<file path="src/rtl/sram_serial_host.sv">
// Host-side driver for a serial-write / parallel-read SRAM macro port.
// Word requests arrive over valid/ready; writes are shifted MSB first and then committed, reads wait for data_valid with a timeout.
module sram_serial_host #(
    parameter int ROWS    = 16,
    parameter int COLS    = 8,
    parameter int TIMEOUT = 16,
    localparam int AW     = (ROWS > 1) ? $clog2(ROWS) : 1
) (
    input  logic            clk,
    input  logic            arst_n,
    input  logic            req_valid,
    output logic            req_ready,
    input  logic            req_write,
    input  logic [AW-1:0]   req_addr,
    input  logic [COLS-1:0] req_wdata,
    output logic            wr_done,
    output logic            rsp_valid,
    output logic [COLS-1:0] rsp_rdata,
    output logic            rsp_timeout,
    output logic            serial_in,
    output logic            shift,
    output logic            w_en,
    output logic            r_en,
    output logic [AW-1:0]   addr,
    input  logic            data_valid,
    input  logic [COLS-1:0] data_out
);

    localparam int CW = (COLS > 1) ? $clog2(COLS) : 1;
    localparam int TW = (TIMEOUT > 1) ? $clog2(TIMEOUT) : 1;

    typedef enum logic [2:0] {
        IDLE,
        SHIFT,
        COMMIT,
        READ,
        WAIT
    } state_t;

    state_t          state_reg, state_next;
    logic [CW-1:0]   bit_cnt_reg, bit_cnt_next;
    logic [TW-1:0]   tmo_cnt_reg, tmo_cnt_next;
    logic [COLS-1:0] wdata_reg, wdata_next;
    logic [AW-1:0]   addr_reg, addr_next;
    logic [COLS-1:0] rdata_reg, rdata_next;
    logic            req_ready_reg, req_ready_next;
    logic            shift_reg, shift_next;
    logic            serial_reg, serial_next;
    logic            w_en_reg, w_en_next;
    logic            wr_done_reg, wr_done_next;
    logic            r_en_reg, r_en_next;
    logic            rsp_valid_reg, rsp_valid_next;
    logic            rsp_timeout_reg, rsp_timeout_next;
    logic            accept;

    // req_ready is only ever set while sitting in IDLE, so it alone qualifies the handshake.
    assign accept = req_valid && req_ready_reg;

    always_comb begin
        state_next       = state_reg;
        bit_cnt_next     = bit_cnt_reg;
        tmo_cnt_next     = tmo_cnt_reg;
        wdata_next       = wdata_reg;
        addr_next        = addr_reg;
        rdata_next       = rdata_reg;
        req_ready_next   = 1'b0;
        shift_next       = 1'b0;
        serial_next      = 1'b0;
        w_en_next        = 1'b0;
        wr_done_next     = 1'b0;
        r_en_next        = 1'b0;
        rsp_valid_next   = 1'b0;
        rsp_timeout_next = 1'b0;

        case (state_reg)
            IDLE: begin
                req_ready_next = 1'b1;
                if (accept) begin
                    req_ready_next = 1'b0;
                    addr_next      = req_addr;
                    if (req_write) begin
                        wdata_next   = req_wdata;
                        bit_cnt_next = '0;
                        state_next   = SHIFT;
                    end else begin
                        state_next = READ;
                    end
                end
            end
            SHIFT: begin
                // Strobes are registered from the current state, so the SRAM sees them one cycle later.
                shift_next  = 1'b1;
                serial_next = wdata_reg[COLS-1];
                wdata_next  = wdata_reg << 1;
                if (bit_cnt_reg == CW'(COLS - 1)) begin
                    state_next = COMMIT;
                end else begin
                    bit_cnt_next = bit_cnt_reg + 1'b1;
                end
            end
            COMMIT: begin
                w_en_next    = 1'b1;
                wr_done_next = 1'b1;
                state_next   = IDLE;
            end
            READ: begin
                r_en_next    = 1'b1;
                tmo_cnt_next = '0;
                state_next   = WAIT;
            end
            WAIT: begin
                // Data is checked before the timeout so a coinciding data_valid wins.
                if (data_valid) begin
                    rdata_next     = data_out;
                    rsp_valid_next = 1'b1;
                    state_next     = IDLE;
                end else if (tmo_cnt_reg == TW'(TIMEOUT - 1)) begin
                    rdata_next       = '0;
                    rsp_valid_next   = 1'b1;
                    rsp_timeout_next = 1'b1;
                    state_next       = IDLE;
                end else begin
                    tmo_cnt_next = tmo_cnt_reg + 1'b1;
                end
            end
            default: begin
                state_next = IDLE;
            end
        endcase
    end

    always_ff @(posedge clk or negedge arst_n) begin
        if (!arst_n) begin
            state_reg       <= IDLE;
            bit_cnt_reg     <= '0;
            tmo_cnt_reg     <= '0;
            wdata_reg       <= '0;
            addr_reg        <= '0;
            rdata_reg       <= '0;
            req_ready_reg   <= 1'b1;
            shift_reg       <= 1'b0;
            serial_reg      <= 1'b0;
            w_en_reg        <= 1'b0;
            wr_done_reg     <= 1'b0;
            r_en_reg        <= 1'b0;
            rsp_valid_reg   <= 1'b0;
            rsp_timeout_reg <= 1'b0;
        end else begin
            state_reg       <= state_next;
            bit_cnt_reg     <= bit_cnt_next;
            tmo_cnt_reg     <= tmo_cnt_next;
            wdata_reg       <= wdata_next;
            addr_reg        <= addr_next;
            rdata_reg       <= rdata_next;
            req_ready_reg   <= req_ready_next;
            shift_reg       <= shift_next;
            serial_reg      <= serial_next;
            w_en_reg        <= w_en_next;
            wr_done_reg     <= wr_done_next;
            r_en_reg        <= r_en_next;
            rsp_valid_reg   <= rsp_valid_next;
            rsp_timeout_reg <= rsp_timeout_next;
        end
    end

    assign req_ready   = req_ready_reg;
    assign wr_done     = wr_done_reg;
    assign rsp_valid   = rsp_valid_reg;
    assign rsp_rdata   = rdata_reg;
    assign rsp_timeout = rsp_timeout_reg;
    assign serial_in   = serial_reg;
    assign shift       = shift_reg;
    assign w_en        = w_en_reg;
    assign r_en        = r_en_reg;
    assign addr        = addr_reg;

endmodule

</file>
<file path="config.mk">
export PLATFORM = asap7
export DESIGN_NAME = sram_serial_host
export DESIGN_NICKNAME = d
export VERILOG_FILES = /design/src/rtl/sram_serial_host.sv
export SDC_FILE = /design/constraint.sdc
export NUM_CORES = 1
export LEC_CHECK = 0
export BUFFER_PORTS_ARGS = -buffer_cell BUFx4_ASAP7_75t_R
export CORE_ASPECT_RATIO = 0.75
export CORE_MARGIN = 0.5
export CORE_UTILIZATION = 55
export CORNER = WC
export DETAILED_ROUTE_END_ITERATION = 10
export GPL_TIMING_DRIVEN = 0
export PLACE_DENSITY = 0.78
export SLEW_MARGIN = 25
export SYNTH_ARGS = -nofsm -noshare
export SYNTH_HDL_FRONTEND = slang
export SYNTH_SLANG_ARGS = --single-unit
</file>
<file path="constraint.sdc">
# times in ps, capacitances in fF
create_clock -name clk -period 380 [get_ports clk]
set_clock_uncertainty 5 [all_clocks]
set_input_delay 76 -clock clk [delete_from_list [all_inputs] [get_ports clk]]
set_output_delay 76 -clock clk [all_outputs]
set_load 3 [all_outputs]
</file>
After elaboration in Yosys (flattened, before gate mapping):

Cells that the tools add are included.

* input port bits: 25
* logic and storage cells: 68
* output and inout bits: 20
* flip-flop bits (word level): 37

* equality and inequality tests: 13
* reduce and logical (&&, ||, !) cells: 11
* multiplexer cells: 29
* add/subtract/negate cells: 2

Operators by type and width (count)
* $mux 8: 4
* $mux 3: 7
* $pmux 8 s2: 1
* $ne 2x2->1 const B: 6
* $pmux 3 s4: 1
* $mux 1: 11
* $reduce_and 3->1: 3
* $mux 4: 2
* $pmux 4 s2: 1
* $eq 3x2->1 const B: 2
* $eq 3x3->1 const B: 2
* $pmux 3 s2: 1
* $reduce_bool 2->1: 3
* $add 4x1->4 const B: 1
* $eq 4x4->1 const B: 1
* $reduce_and 2->1: 2
* $reduce_and 4->1: 1
* $add 3x1->3 const B: 1
* $eq 3x1->1 const B: 1
* $logic_not 3->1: 1
* $ne 3x3->1 const B: 1
* $mux 2: 1
* $logic_and 1x1->1: 1

Longest topological paths before layout:

Gate-level depths: netlist of the first run.

* depth in word-level cells: 4
* depth in mapped cells: 6
* mapped depth without buffers: 4

Least setup slack after synthesis of the first run:

Ideal clock, no wire load.

* kind: reg2reg
* from: reg state_reg[0]
* to: reg wdata_reg[0]
* data required time: 340.1 ps
* clock period less this slack: 360.3 ps
* cell stages (with the launch flop): 6
* arrival: 320.3 ps
* slack: 19.7 ps
* library setup time: 34.9 ps
* buffers on the path: 1
* cells stage by stage: DFFASRHQNx1 INVx1 AO31x2 BUFx2 AND4x1 AO21x1

* longest elaborated chain between the ends: 3
* elaborated cells on any way between the ends: 7
* classes of those cells: 3 x eq/ne; 1 x mux; 3 x reduce/logical

RTL lines
* start, declared: RTL line 40 `state_t state_reg, state_next;`
* start signal, assigned: RTL line 149 `state_reg <= state_next;`
* $eq 3x1->1 / $logic_not 3->1 (equally long branches): RTL line 75 `case (state_reg)`
* $reduce_bool 2->1 (no line) / $ne 2x2->1 (equally long branches)
* $reduce_and 3->1 (no line)
* end signal, assigned: RTL line 152 `wdata_reg <= wdata_next;`
* end, declared: RTL line 43 `logic [COLS-1:0] wdata_reg, wdata_next;`

Parallel ways exist; a longest one is shown, timed or not.
A chain may end at the register's enable or synchronous reset.

Worst setup path after layout of the first run:

* from: reg state_reg[1]
* to: reg rdata_reg[6] (netlist: rsp_rdata[6])

* longest elaborated chain between the ends: 2

RTL lines
* $eq 3x3->1: RTL line 75
* $reduce_and 2->1 (no line)
* end signal, assigned: RTL line 154 `rdata_reg <= rdata_next;`
* end, declared: RTL line 45 `logic [COLS-1:0] rdata_reg, rdata_next;`

No other way between the ends.

==> results.env, run 1 <==
ROUTED-WL-M3_UM=204
VIAS_IN_THE_FIRST_GLOBAL_ROUTE=1794
TOTAL_POWER_DENSITY_PER_CELL_AREA_mW_PER_MM2=12700
DETAILEDPLACE.WORSTSLACK_PS=-11.9
SYNTH_WARNINGS=1
DRT-M2-WL_UM=174
SYN_AREA_PER_CELL_UM2=0.146
VIAS=1934
P_LEAK_nW=367
INITIAL_UTILIZATION_PCT=57.0
DRT_FIRST_PASS_ITERS=3
DIEAREA_UM2=65.1
FINAL_LAYOUT_SIZE_SUFFIX_GT1_SHARE_PCT=33.8
FINALHOLDWORSTSLACK_PS=7.68
TIMING_WORST_SLEW_PIN_VALUE_PS=129
MOSTFREQUENTLAYOUTCELL='BUFx4_ASAP7_75t_R'
CLKLATENCYLATEPIN_PS=77
DIE-HEIGHT_UM=7.11
VIAS_PER_CELL=5.95
CLKSINKCOUNT=37
IOPINCOUNT=45
IR_WORST_VDD_mV=4.92
NUMPLACEDINSTANCES=312
GLOBALPLACE.CONGESTION=0.564
POST_SYNTH_INSTANCE_AREA_UM2=27.4
MAX_FREQ_MHz=2710
FINAL_MIN_PERIOD_OVER_CLOCK_PERIOD_PCT=97.2
SYNTH_CELLS=188
CTS_INSERTED_BUFFERS=5
SEQ_AREA_FRAC_SYNTH_PCT=51.2
WORST_SETUP_SLACK_AFTER_LAYOUT_PS=10.8
HTREE_LEVELS=2
CRIT_ARRIVAL_PS=415
NNETSFINAL=305
LARGEST_NET_DEGREE_AT_THE_START_OF_GLOBAL_ROUTING=38
DRC=0
CORE-AREA_UM2=48.1
WORSTHOLDPATHTYPE='in2async'
SETUP-VIOLATIONS-FINAL=0
YOSYS.CELL_TYPES.COUNT=29
HOLD_VIOL=0
DIE_W_UM=9.15
GRT_OVERFLOW_TOTAL=0
AREA_DELTA_SYNTH_FINAL_PCT=31.6
GRT_USAGE_PCT=8.95
CP_DATA_REQUIRED_TIME_PS=425
YOSYS_REGISTER_BITS=37
CLOCK_PATH_BUFFERS=2
ROUTEDWLPERCELL_UM=1.35
END_KIND='flop'
MAX-SLEW-MARGIN-REL_PCT=59.8
SETUP.WORST_PATH.CLASS='reg2reg'
DETAILEDROUTE.FIRSTITERATIONVIOLATIONS=21
GRT_SETUP_UNREPAIRED='false'
CRITPATHMAXFANOUT=10
POSTROUTEWIRELENGTH_UM=438
FINAL_CELL_AREA_UM2=36.1
DP.FINAL_HPWL_UM=334
NUMBER_OF_PORT_BUFFERS=44
FINAL_CELL_MIX='BUFx4_ASAP7_75t_R (44), DFFASRHQNx1_ASAP7_75t_R (37), TIEHIx1_ASAP7_75t_R (37), INVx1_ASAP7_75t_R (33), BUFx2_ASAP7_75t_R (18)'
DRT.ANTENNA.VIOLATING_NETS=0
CTS.CLK_SLEW.WORST_PATHS_PS=48
TIMING_MAX_TRANSITION_VIOLATIONS_FINAL=0
ROUTE.M4.WL_UM=43
LAYOUTNONFILLERINSTCOUNT=325
POWER.TOTAL_W=0.000456
CP-START-KIND='flop'
CTSROOTBUFFERMASTER='BUFx2_ASAP7_75t_R'
MAX-CAP-VIOLATIONS=0
ANTENNA_CELLS=0
CTS_TREE='built'
WIRE_LENGTH_OF_THE_FIRST_GLOBAL_ROUTING_PASS_UM=746
STATUS='finished clean'
FP-ROW-COUNT=22
N_FILL_CELL=268
FIN_CRIT_PS=369
DPL-INSTANCE-AREA_UM2=34.8
-- final timing paths --
kind	start	to	slack, ps	depth (start not counted)
setup / recovery	state_reg[1]	rsp_rdata[6]	11	5
hold / removal	arst_n	bit_cnt_reg[1]	8	1
setup reg to reg	state_reg[1]	rsp_rdata[6]	11	5
hold reg to reg	wdata_reg[3]	wdata_reg[3]	76	1
max in group asynchronous	arst_n	req_ready	292	1
min in group clk	req_addr[0]	addr[0]	27	2
-- cell families after synthesis --
| logic type | after synthesis | synth area share [%] |
|---|---|---|
| AO/OA/AOI/OAI | 41 | 17.6 |
| buffers and inverters | 57 | 13.0 |
| flip-flops | 37 | 51.2 |
| other | 1 | 0.160 |
| AND/OR/NAND/NOR | 52 | 18.1 |
-- final cells by class --
type	count	area (um2)	area share, %
Tap cell	44	1.28	3.56
Buffer	23	2.08	5.78
Multi-Input combinational cell	93	9.77	27.1
Timing Repair Buffer	49	4.87	13.5
Clock buffer	8	0.919	2.55
Sequential cell	37	14.0	38.9
Tie cell	37	1.62	4.49
Inverter	34	1.50	4.16
-- stage by stage --
stage                     util (%)  TNS, ps
after CTS                     74.2        0
after global routing          75.0        0
final                         75.0        0
after detailed placement      72.2    -32.0
after global placement        72.2    -29.8
after floorplan                  -        0
-- report_power, final --
part | internal, W | total [W] | leakage, nW | switching, W
registers | 0.000135 | 0.000158 | 82.1 | 0.0000231
clock network | 0.0000329 | 0.0000601 | 15.6 | 0.0000272
logic | 0.000120 | 0.000238 | 269 | 0.000118
total | 0.000288 | 0.000456 | 367 | 0.000168
-- synthesized netlist by cell type (all sizes together) --
| cell type | number | area share, % |
|---|---|---|
| OR2 | 1 | 0.32 |
| NAND3 | 1 | 0.59 |
| AO21 | 8 | 2.6 |
| OA211 | 2 | 0.85 |
| OA22 | 2 | 1.1 |
| TIEHI | 1 | 0.16 |
| OA33 | 1 | 0.53 |
| OR3 | 12 | 3.8 |
| OAI21 | 9 | 3.8 |
| NOR2 | 6 | 1.9 |
| AOI21 | 8 | 3.4 |
| AND4 | 10 | 3.8 |
| DFFASRHQN | 37 | 51 |
| AOI211 | 1 | 0.64 |
| INV | 34 | 5.4 |
| NAND2 | 9 | 3.1 |
| AO32 | 9 | 3.8 |
| OR5 | 2 | 0.85 |
| AND2 | 4 | 1.3 |
| OR4 | 3 | 1.2 |
| AND3 | 4 | 1.3 |
| AO31 | 1 | 0.85 |
| BUF | 23 | 7.6 |
-- worst max-delay path: stages, from the launching register on --
cell                     delay [ps]
DFFASRHQNx1_ASAP7_75t_R         123
AND2x2_ASAP7_75t_R               49
AND2x2_ASAP7_75t_R               48
NAND2x2_ASAP7_75t_R              41
AO32x1_ASAP7_75t_R               49
BUFx3_ASAP7_75t_R                26
-- layer usage --
metal	GRT usage, %	share of wire, %
M2	21.6	40
M3	16.4	47
M4	3.47	9.8
M5	2.73	3.4
M6	0	0
M7	0	0
-- timing repair --
item	CTS	global route
setup buffers	0	5
cloned	0	0
pin swaps	0	0
hold buffers	0	0
endpoints found under the setup margin	3	8
gates resized for setup	1	0
No activity file was read; power rests on OpenSTA's default activity.
==> inputs of run 2 (changes only) <==
Settings changed: ABC_AREA set to 1, CORE_UTILIZATION 55 to 56.
==> run 2 against run 1 <==
Effect of this change: global-route usage decreased by 0.24 points; synthesized cell count is 12% higher; via count up 0.78%; clock power fell by 16%; worst hold slack worse by 1.3 ps; fmax up 0.44%; register-to-register slack improved by 2 ps; count of clock-buffer cells in the layout shrank 2.
==> results.env, run 2 <==
FINAL_TOTAL_NEGATIVE_SETUP_SLACK_PS=0  # unchanged
DRT-M2-WL_UM=182  # was 174 um
POWER.CLOCK.FRACTION_PCT=10.5  # was 13.2%
IR_WORST_VDD_mV=6.21  # was 4.92 mV
MAX-CAP-VIOLATIONS=0  # unchanged
ROUTEDWLPERCELL_UM=1.34  # was 1.35 um
LARGEST_NET_DEGREE_AT_THE_START_OF_GLOBAL_ROUTING=38  # unchanged
INITIAL_UTILIZATION_PCT=58.4  # was 57.0%
STATUS='finished clean'  # unchanged
SEQ_AREA_FRAC_SYNTH_PCT=45.6  # was 51.2%
MOSTFREQUENTLAYOUTCELL='BUFx4_ASAP7_75t_R'  # unchanged
CPMOSTUSEDCELL='BUFx12f_ASAP7_75t_R'  # was AND2x2_ASAP7_75t_R
SETUP-VIOLATIONS-FINAL=0  # unchanged
SYNTH_COMMONEST_CELLS='DFFASRHQNx1_ASAP7_75t_R (37), INVx1_ASAP7_75t_R (37), NAND2x1_ASAP7_75t_R (27)'  # was DFFASRHQNx1_ASAP7_75t_R (37), INVx1_ASAP7_75t_R (34), OR3x1_ASAP7_75t_R (12)
NETLIST.TOP_CELL.BY_AREA='DFFASRHQNx1_ASAP7_75t_R'  # unchanged
NUMBER_OF_PORT_BUFFERS=44  # unchanged
CPMAXSTAGEDELAYCELL='DFFASRHQNx1_ASAP7_75t_R'  # unchanged
CELLINTERNALPOWER_W=0.000274  # was 0.000288 W
FINAL_MIN_PERIOD_OVER_CLOCK_PERIOD_PCT=96.7  # was 97.2%
HOLD_VIOL=0  # unchanged
SETUP.WORST_PATH.CLASS='reg2reg'  # unchanged
SYNTH_FF_TYPE='DFFASRHQNx1_ASAP7_75t_R'  # unchanged
GR-USAGE-M4_PCT=2.99  # was 3.47%
CORE-AREA_UM2=52.6  # was 48.1 um2
SWITCHING_SHARE_PCT=42.8  # was 36.9%
POST_SYNTH_INSTANCE_AREA_UM2=30.8  # was 27.4 um2
FINAL_CELL_MIX='BUFx4_ASAP7_75t_R (44), INVx1_ASAP7_75t_R (37), DFFASRHQNx1_ASAP7_75t_R (37), TIEHIx1_ASAP7_75t_R (37), NAND2x1_ASAP7_75t_R (27)'  # was BUFx4_ASAP7_75t_R (44), DFFASRHQNx1_ASAP7_75t_R (37), TIEHIx1_ASAP7_75t_R (37), INVx1_ASAP7_75t_R (33), BUFx2_ASAP7_75t_R (18)
DETAILEDROUTE.FIRSTITERATIONVIOLATIONS=77  # was 21
CTS_TREE='built'  # unchanged
POST_CTS_HOLD_BUFFER_COUNT=0  # unchanged
CP-START-KIND='flop'  # unchanged
CP_DATA_REQUIRED_TIME_PS=424  # was 425 ps
CTS-RESIZED-GATES=0  # was 1
YOSYS.CELL_TYPES.COUNT=26  # was 29
DIE_W_UM=9.56  # was 9.15 um
POSTROUTEWIRELENGTH_UM=463  # was 438 um
CLKLATENCYLATEPIN_PS=78  # was 77 ps
COMBPWRFRAC_PCT=56.5  # was 52.2%
DRT_FIRST_PASS_ITERS=4  # was 3
GRT_OVERFLOW_TOTAL=0  # unchanged
P_SEQ_SHARE_PCT=33.0  # was 34.6%
POST-CTS-SETUP-BUFFER-COUNT=0  # unchanged
WORSTHOLDPATHTYPE='in2async'  # unchanged
GLOBALROUTEM3UTIL_PCT=16.1  # was 16.4%
ROUTED-WL-M3_UM=219  # was 204 um
END_KIND='flop'  # unchanged
SYNTH_AREA_LEADERS='DFFASRHQNx1_ASAP7_75t_R (46%), OAI21x1_ASAP7_75t_R (8.3%), NAND2x1_ASAP7_75t_R (7.7%), NOR2x1_ASAP7_75t_R (6.3%), INVx1_ASAP7_75t_R (5.3%)'  # was DFFASRHQNx1_ASAP7_75t_R (51%), INVx1_ASAP7_75t_R (5.4%), AO32x1_ASAP7_75t_R (3.8%), OAI21x1_ASAP7_75t_R (3.8%), OR3x1_ASAP7_75t_R (3.8%)
CTS.CLK_SLEW.WORST_PATHS_PS=52  # was 48 ps
GLOBALPLACE.CONGESTION=0.524  # was 0.564
FP-ROW-COUNT=23  # was 22
AREA_DELTA_SYNTH_FINAL_PCT=26.4  # was 31.6%
VIAS=1949  # was 1934
CTS_INSERTED_BUFFERS=5  # unchanged
TOTAL_POWER_DENSITY_PER_CELL_AREA_mW_PER_MM2=12300  # was 12700 mW/mm2
FF2FF_SETUP_SLACK_PS=12  # was 11 ps
SYNTH_CELLS=211  # was 188
FINAL_LAYOUT_SIZE_SUFFIX_GT1_SHARE_PCT=25.8  # was 33.8%
GR-MAX-USAGE-LAYER='M2'  # unchanged
CLOCK_PATH_BUFFERS=2  # unchanged
GRT.M2_USAGE_PCT=21.6  # about the same
DIE-HEIGHT_UM=7.42  # was 7.11 um
TIMING.CRITICAL_PATH.SLOWEST_CELL_DELAY_PS=114  # was 123 ps
DRT.ANTENNA.VIOLATING_NETS=0  # unchanged
CRIT-REG2REG-CAPTURE='wdata_reg[1]'  # was rsp_rdata[6]
CTSROOTBUFFERMASTER='BUFx2_ASAP7_75t_R'  # unchanged
CRITPATHMAXFANOUT=10  # unchanged
SYN_AREA_PER_CELL_UM2=0.146  # about the same
P_SWITCHING_W=0.000205  # was 0.000168 W
MAX_FREQ_MHz=2720  # was 2710 MHz
VIAS_IN_THE_FIRST_GLOBAL_ROUTE=1905  # was 1794
GRT_SETUP_UNREPAIRED='false'  # unchanged
GRT_USAGE_PCT=8.72  # was 8.95%
TIMING_MAX_TRANSITION_VIOLATIONS_FINAL=0  # unchanged
R2R_START='state_reg[2]'  # was state_reg[1]
N_FILL_CELL=303  # was 268
TIMING_WORST_SLEW_PIN_VALUE_PS=136  # was 129 ps
SYNTH_WARNINGS=1  # unchanged
DRC=0  # unchanged
MAX-SLEW-MARGIN-REL_PCT=57.6  # was 59.8%
HTREE_LEVELS=2  # unchanged
CRIT_CHAIN='BUFx12f, NAND2x2, NOR2x2, BUFx12f, AO21x1, OAI21x1'  # was AND2x2, AND2x2, NAND2x2, AO32x1, BUFx3
DIEAREA_UM2=70.9  # was 65.1 um2
SYNTH-ASYNC-RESET-RATIO_PCT=100  # unchanged
FIN_CRIT_PS=368  # was 369 ps
SYNTH_LARGEST_TYPE_AREA_FRACTION_PCT=45.6  # was 51.2%
RR_WORST_DEPTH=6  # was 5
VIAS_PER_CELL=5.65  # was 5.95
P_LEAK_nW=391  # was 367 nW
NNETSFINAL=323  # was 305
IOPINCOUNT=45  # unchanged
ANTENNA_CELLS=0  # unchanged
YOSYS_REGISTER_BITS=37  # unchanged
WORSTSETUPSTARTPOINT='state_reg[2]'  # was state_reg[1]
FINAL_UTIL_PCT=73.9  # was 75.0%
CRIT_ARRIVAL_PS=412  # was 415 ps
WIRE_LENGTH_OF_THE_FIRST_GLOBAL_ROUTING_PASS_UM=787  # was 746 um
ROUTE.M4.WL_UM=48  # was 43 um
CLKSINKCOUNT=37  # unchanged
DP.FINAL_HPWL_UM=357  # was 334 um
## run 2: area by class of cell
| class | count | area (um2) | share of cell area (%) |
|---|---|---|---|
| plain buffers | 10 | 1.66 | 4.27 |
| clock buffers | 6 | 0.569 | 1.46 |
| clock inverters | 2 | 0.146 | 0.375 |
| inverters | 41 | 1.91 | 4.91 |
| multi-input cells | 122 | 13.1 | 33.7 |
| flip-flops and latches | 37 | 14.0 | 36.1 |
| well taps | 46 | 1.34 | 3.45 |
| tie cells | 37 | 1.62 | 4.16 |
| repair buffers | 44 | 4.49 | 11.5 |
## run 2: worst max-delay path, delay by kind of cell (launching register included)
family | cells | cell delay, ps
buf+inv | 2 | 86
simple gates | 2 | 75
compound gates | 2 | 54
flops | 1 | 114
## run 2: worst max path at each step
stage / end / cells after the start
after detailed placement: wdata_reg[1] / 6
final: wdata_reg[1] / 6
after CTS: wdata_reg[1] / 6
after global placement: wdata_reg[1] / 6
after floorplan: wdata_reg[1] / 6
after global routing: wdata_reg[6] / 6
## run 2: power by group through the flow
stage	Clock [W]	Sequential, W	Combinational, W
after floorplan	0	0.000158	0.000216
after global placement	0	0.000160	0.000270
after detailed placement	0	0.000161	0.000272
after CTS	0.0000518	0.000158	0.000273
after global routing	0.0000545	0.000160	0.000283
final	0.0000505	0.000158	0.000270
## run 2: logic make-up (layout without fill, tap and decap cells)
family          after synthesis  in the layout  share of synthesized area, %
buf+inv                      51            103                          11.6
flops                        37             37                          45.6
compound gates               50             50                          18.4
simple gates                 71             71                          23.7
other cells                   1             37                         0.142
xor+xnor                      1              1                         0.521
## run 2: per-layer routing
metal  part of all wire (%)  vias up
M5                      2.6        0
M1                        -      789
M2                       39     1027
M3                       47      104
M7                        0        -
M4                       10       29
M6                        0        0
## run 2: stage by stage
stage,instance area [um2],total power (W),setup WS [ps],hold WS (ps),instances
global placement,38.2,0.000431,21.3,78.2,337
CTS,38.9,0.000483,13.0,7.03,345
floorplan,32.3,0.000374,41.6,28.2,247
global route,38.9,0.000498,3.84,2.31,345
finish,38.9,0.000479,12.4,6.43,345
detailed placement,38.2,0.000433,21.8,78.4,337
==> inputs of run 3 (changes only) <==
Settings changed: CORE_UTILIZATION 56 to 51, PLACE_DENSITY 0.78 to 0.75.
Clock period 380 ps to 331 ps, I/O delays scaled along.
==> run 3 against run 2 <==
Effect of this change: the run now ends with negative setup slack unresolved; flip-flop and latch count did not move; first-iteration DRC count decreased by 36%; fmax up 7.9%; non-clock buffer count up 14; clock power rose by 10%; worst setup slack worse by 22 ps; sequential power up 14%; die area increased by 8.6%; cell area grew 4.2%; via count rose by 4.5%; critical path depth rose by 1; wire length is 5.6% higher; critical endpoint is now tmo_cnt_reg[2]; largest power group unchanged.
==> results.env, run 3 (same netlist as run 2, synthesis figures left out) <==
FINAL_CELL_MIX='BUFx4_ASAP7_75t_R (44), INVx1_ASAP7_75t_R (37), DFFASRHQNx1_ASAP7_75t_R (37), TIEHIx1_ASAP7_75t_R (37), NAND2x1_ASAP7_75t_R (25)'  # was BUFx4_ASAP7_75t_R (44), INVx1_ASAP7_75t_R (37), DFFASRHQNx1_ASAP7_75t_R (37), TIEHIx1_ASAP7_75t_R (37), NAND2x1_ASAP7_75t_R (27)
POWER.TOTAL_W=0.000575  # was 0.000479 W
FINAL_MIN_PERIOD_OVER_CLOCK_PERIOD_PCT=103  # was 96.7%
ANTENNA_CELLS=0  # unchanged
CORE-AREA_UM2=57.7  # was 52.6 um2
DRC=0  # unchanged
P_LEAK_nW=425  # was 391 nW
VIAS=2037  # was 1949
IR_WORST_VDD_mV=4.65  # was 6.21 mV
R2R_START='state_reg[0]'  # was state_reg[2]
CP_DATA_REQUIRED_TIME_PS=377  # was 424 ps
FINAL_UTIL_PCT=70.2  # was 73.9%
CP-START-KIND='flop'  # unchanged
CPMOSTUSEDCELL='NAND2x1_ASAP7_75t_R'  # was BUFx12f_ASAP7_75t_R
TIMING.CRITICAL_PATH.MAX_DELAY_FAMILY='flip-flops'  # unchanged
CLKLATENCYLATEPIN_PS=78  # about the same
INITIAL_UTILIZATION_PCT=53.3  # was 58.4%
CTSROOTBUFFERMASTER='BUFx2_ASAP7_75t_R'  # unchanged
DIE-HEIGHT_UM=7.73  # was 7.42 um
VIOLATIONS='negative setup slack'
GR-USAGE-M4_PCT=3.03  # was 2.99%
HTREE_LEVELS=2  # unchanged
DRT_FIRST_PASS_ITERS=3  # was 4
TIMING_MAX_TRANSITION_VIOLATIONS_FINAL=0  # unchanged
DETAILEDPLACE.WORSTSLACK_PS=-27.3  # was 21.8 ps
GRT_USAGE_PCT=8.16  # was 8.72%
FIN_CRIT_PS=341  # was 368 ps
VIAS_PER_CELL=5.66  # was 5.65
FP-ROW-COUNT=24  # was 23
DP.FINAL_HPWL_UM=353  # was 357 um
MAX-SLEW-MARGIN-REL_PCT=56.2  # was 57.6%
TIMING.CRITICAL_PATH.SLOWEST_CELL_DELAY_PS=96  # was 114 ps
CLKSINKCOUNT=37  # unchanged
DIEAREA_UM2=77.0  # was 70.9 um2
DRT.ANTENNA.VIOLATING_NETS=0  # unchanged
SETUP.WORST_PATH.CLASS='reg2reg'  # unchanged
FINAL_TOTAL_NEGATIVE_SETUP_SLACK_PS=-106  # was 0 ps
HOLD_VIOL=0  # unchanged
CRIT-REG2REG-CAPTURE='tmo_cnt_reg[2]'  # was wdata_reg[1]
RR_WORST_DEPTH=7  # was 6
GRT.M2_USAGE_PCT=20.4  # was 21.6%
NUMBER_OF_PORT_BUFFERS=44  # unchanged
TOTAL_POWER_DENSITY_PER_CELL_AREA_mW_PER_MM2=14200  # was 12300 mW/mm2
STATUS='finished, violations left'  # was finished clean
FINAL_CELL_AREA_UM2=40.5  # was 38.9 um2
WORSTHOLDPATHTYPE='in2reg'  # was in2async
GLOBALROUTEM3UTIL_PCT=14.6  # was 16.1%
DIE_W_UM=9.97  # was 9.56 um
GRT_OVERFLOW_TOTAL=0  # unchanged
CRITPATHMAXFANOUT=8  # was 10
CRIT_CHAIN='BUFx12, INVx5, AND3x2, BUFx12f, AOI21x1, NAND2x1, NAND2x1'  # was BUFx12f, NAND2x2, NOR2x2, BUFx12f, AO21x1, OAI21x1
ROUTEDWLPERCELL_UM=1.36  # was 1.34 um
MOSTFREQUENTLAYOUTCELL='BUFx4_ASAP7_75t_R'  # unchanged
POSTROUTEWIRELENGTH_UM=489  # was 463 um
NNETSFINAL=337  # was 323
CTS_INSERTED_BUFFERS=5  # unchanged
END_KIND='flop'  # unchanged
FF2FF_SETUP_SLACK_PS=-10  # was 12 ps
AREA_DELTA_SYNTH_FINAL_PCT=31.7  # was 26.4%
GR-MAX-USAGE-LAYER='M2'  # unchanged
CRIT_BUF_INV=3  # was 2
MAX_FREQ_MHz=2940  # was 2720 MHz
CRITPATHCAPTURE='tmo_cnt_reg[2]'  # was wdata_reg[1]
TIMING_WORST_SLEW_PIN_VALUE_PS=140  # was 136 ps
FINAL_LAYOUT_SIZE_SUFFIX_GT1_SHARE_PCT=30.4  # was 25.8%
MAX-CAP-VIOLATIONS=0  # unchanged
VIAS_IN_THE_FIRST_GLOBAL_ROUTE=1821  # was 1905
WORSTSETUPSTARTPOINT='state_reg[0]'  # was state_reg[2]
CPMAXSTAGEDELAYCELL='DFFASRHQNx1_ASAP7_75t_R'  # unchanged
GRT_SETUP_UNREPAIRED='true'  # was false
LARGEST_NET_DEGREE_AT_THE_START_OF_GLOBAL_ROUTING=38  # unchanged
CLOCK_PATH_BUFFERS=2  # unchanged
CTS_TREE='built'  # unchanged
WIRE_LENGTH_OF_THE_FIRST_GLOBAL_ROUTING_PASS_UM=791  # was 787 um
WORST-PATH-STAGES=7  # was 6
IOPINCOUNT=45  # unchanged
CRIT_ARRIVAL_PS=386  # was 412 ps
CTS.CLK_SLEW.WORST_PATHS_PS=54  # was 52 ps
SETUP-VIOLATIONS-FINAL=23  # was 0
WORST_SETUP_SLACK_AFTER_LAYOUT_PS=-9.65  # was 12.4 ps
DETAILEDROUTE.FIRSTITERATIONVIOLATIONS=49  # was 77
DPL-INSTANCE-AREA_UM2=38.3  # was 38.2 um2
N_FILL_CELL=331  # was 303
GLOBALPLACE.CONGESTION=0.515  # was 0.524
## run 3: cell types whose count changed in the layout (fill, tap and decap cells not counted), sizes merged
cell	change
INV	-1
BUF	+14
## run 3: routing by layer
metal	routed length, um	share of wire, %	vias up
M7	0	0	-
M6	0	0	0
M5	13	2.7	0
M4	51	10	28
M3	222	45	103
M2	201	41	1090
M1	-	-	816
## run 3: timing repair
action	4_1_cts	5_1_grt
gates cloned	1	0
setup buffers	8	5
endpoints found under the setup margin	28	32
hold buffers	1	0
hold endpoints to repair	6	0
pin swaps	12	10
resized for setup	10	0
## run 3: metrics by stage
stage,cells,hold WS (ps)
2_1_floorplan,247,18.4
3_3_place_gp,339,77.7
3_5_place_dp,339,77.4
4_1_cts,356,14.3
5_1_grt,360,9.26
6_report,360,15.3
## run 3: area by class of cell
class | count | area [um2] | area share [%]
plain buffers | 9 | 1.65 | 4.07
clock buffers | 6 | 0.569 | 1.40
clock inverters | 1 | 0.0729 | 0.180
inverters | 41 | 1.91 | 4.72
multi-input cells | 122 | 13.4 | 33.2
flip-flops and latches | 37 | 14.0 | 34.6
well taps | 48 | 1.40 | 3.46
tie cells | 37 | 1.62 | 4.00
repair buffers | 59 | 5.83 | 14.4
## run 3: worst min-delay path by stage
stage,cells past startpoint,slack [ps],to,startpoint
finish,2,15,addr[1],req_addr[1]
global route,2,9,addr[1],req_addr[1]
CTS,2,14,addr[1],req_addr[1]
detailed placement,1,77,rsp_rdata[0],rsp_rdata[0]
global placement,1,78,rsp_rdata[5],rsp_rdata[5]
floorplan,0,18,req_ready,arst_n
## run 3: power by group
group	switching, W	internal, W
registers	0.0000272	0.000153
clock network	0.0000327	0.0000230
logic	0.000182	0.000157
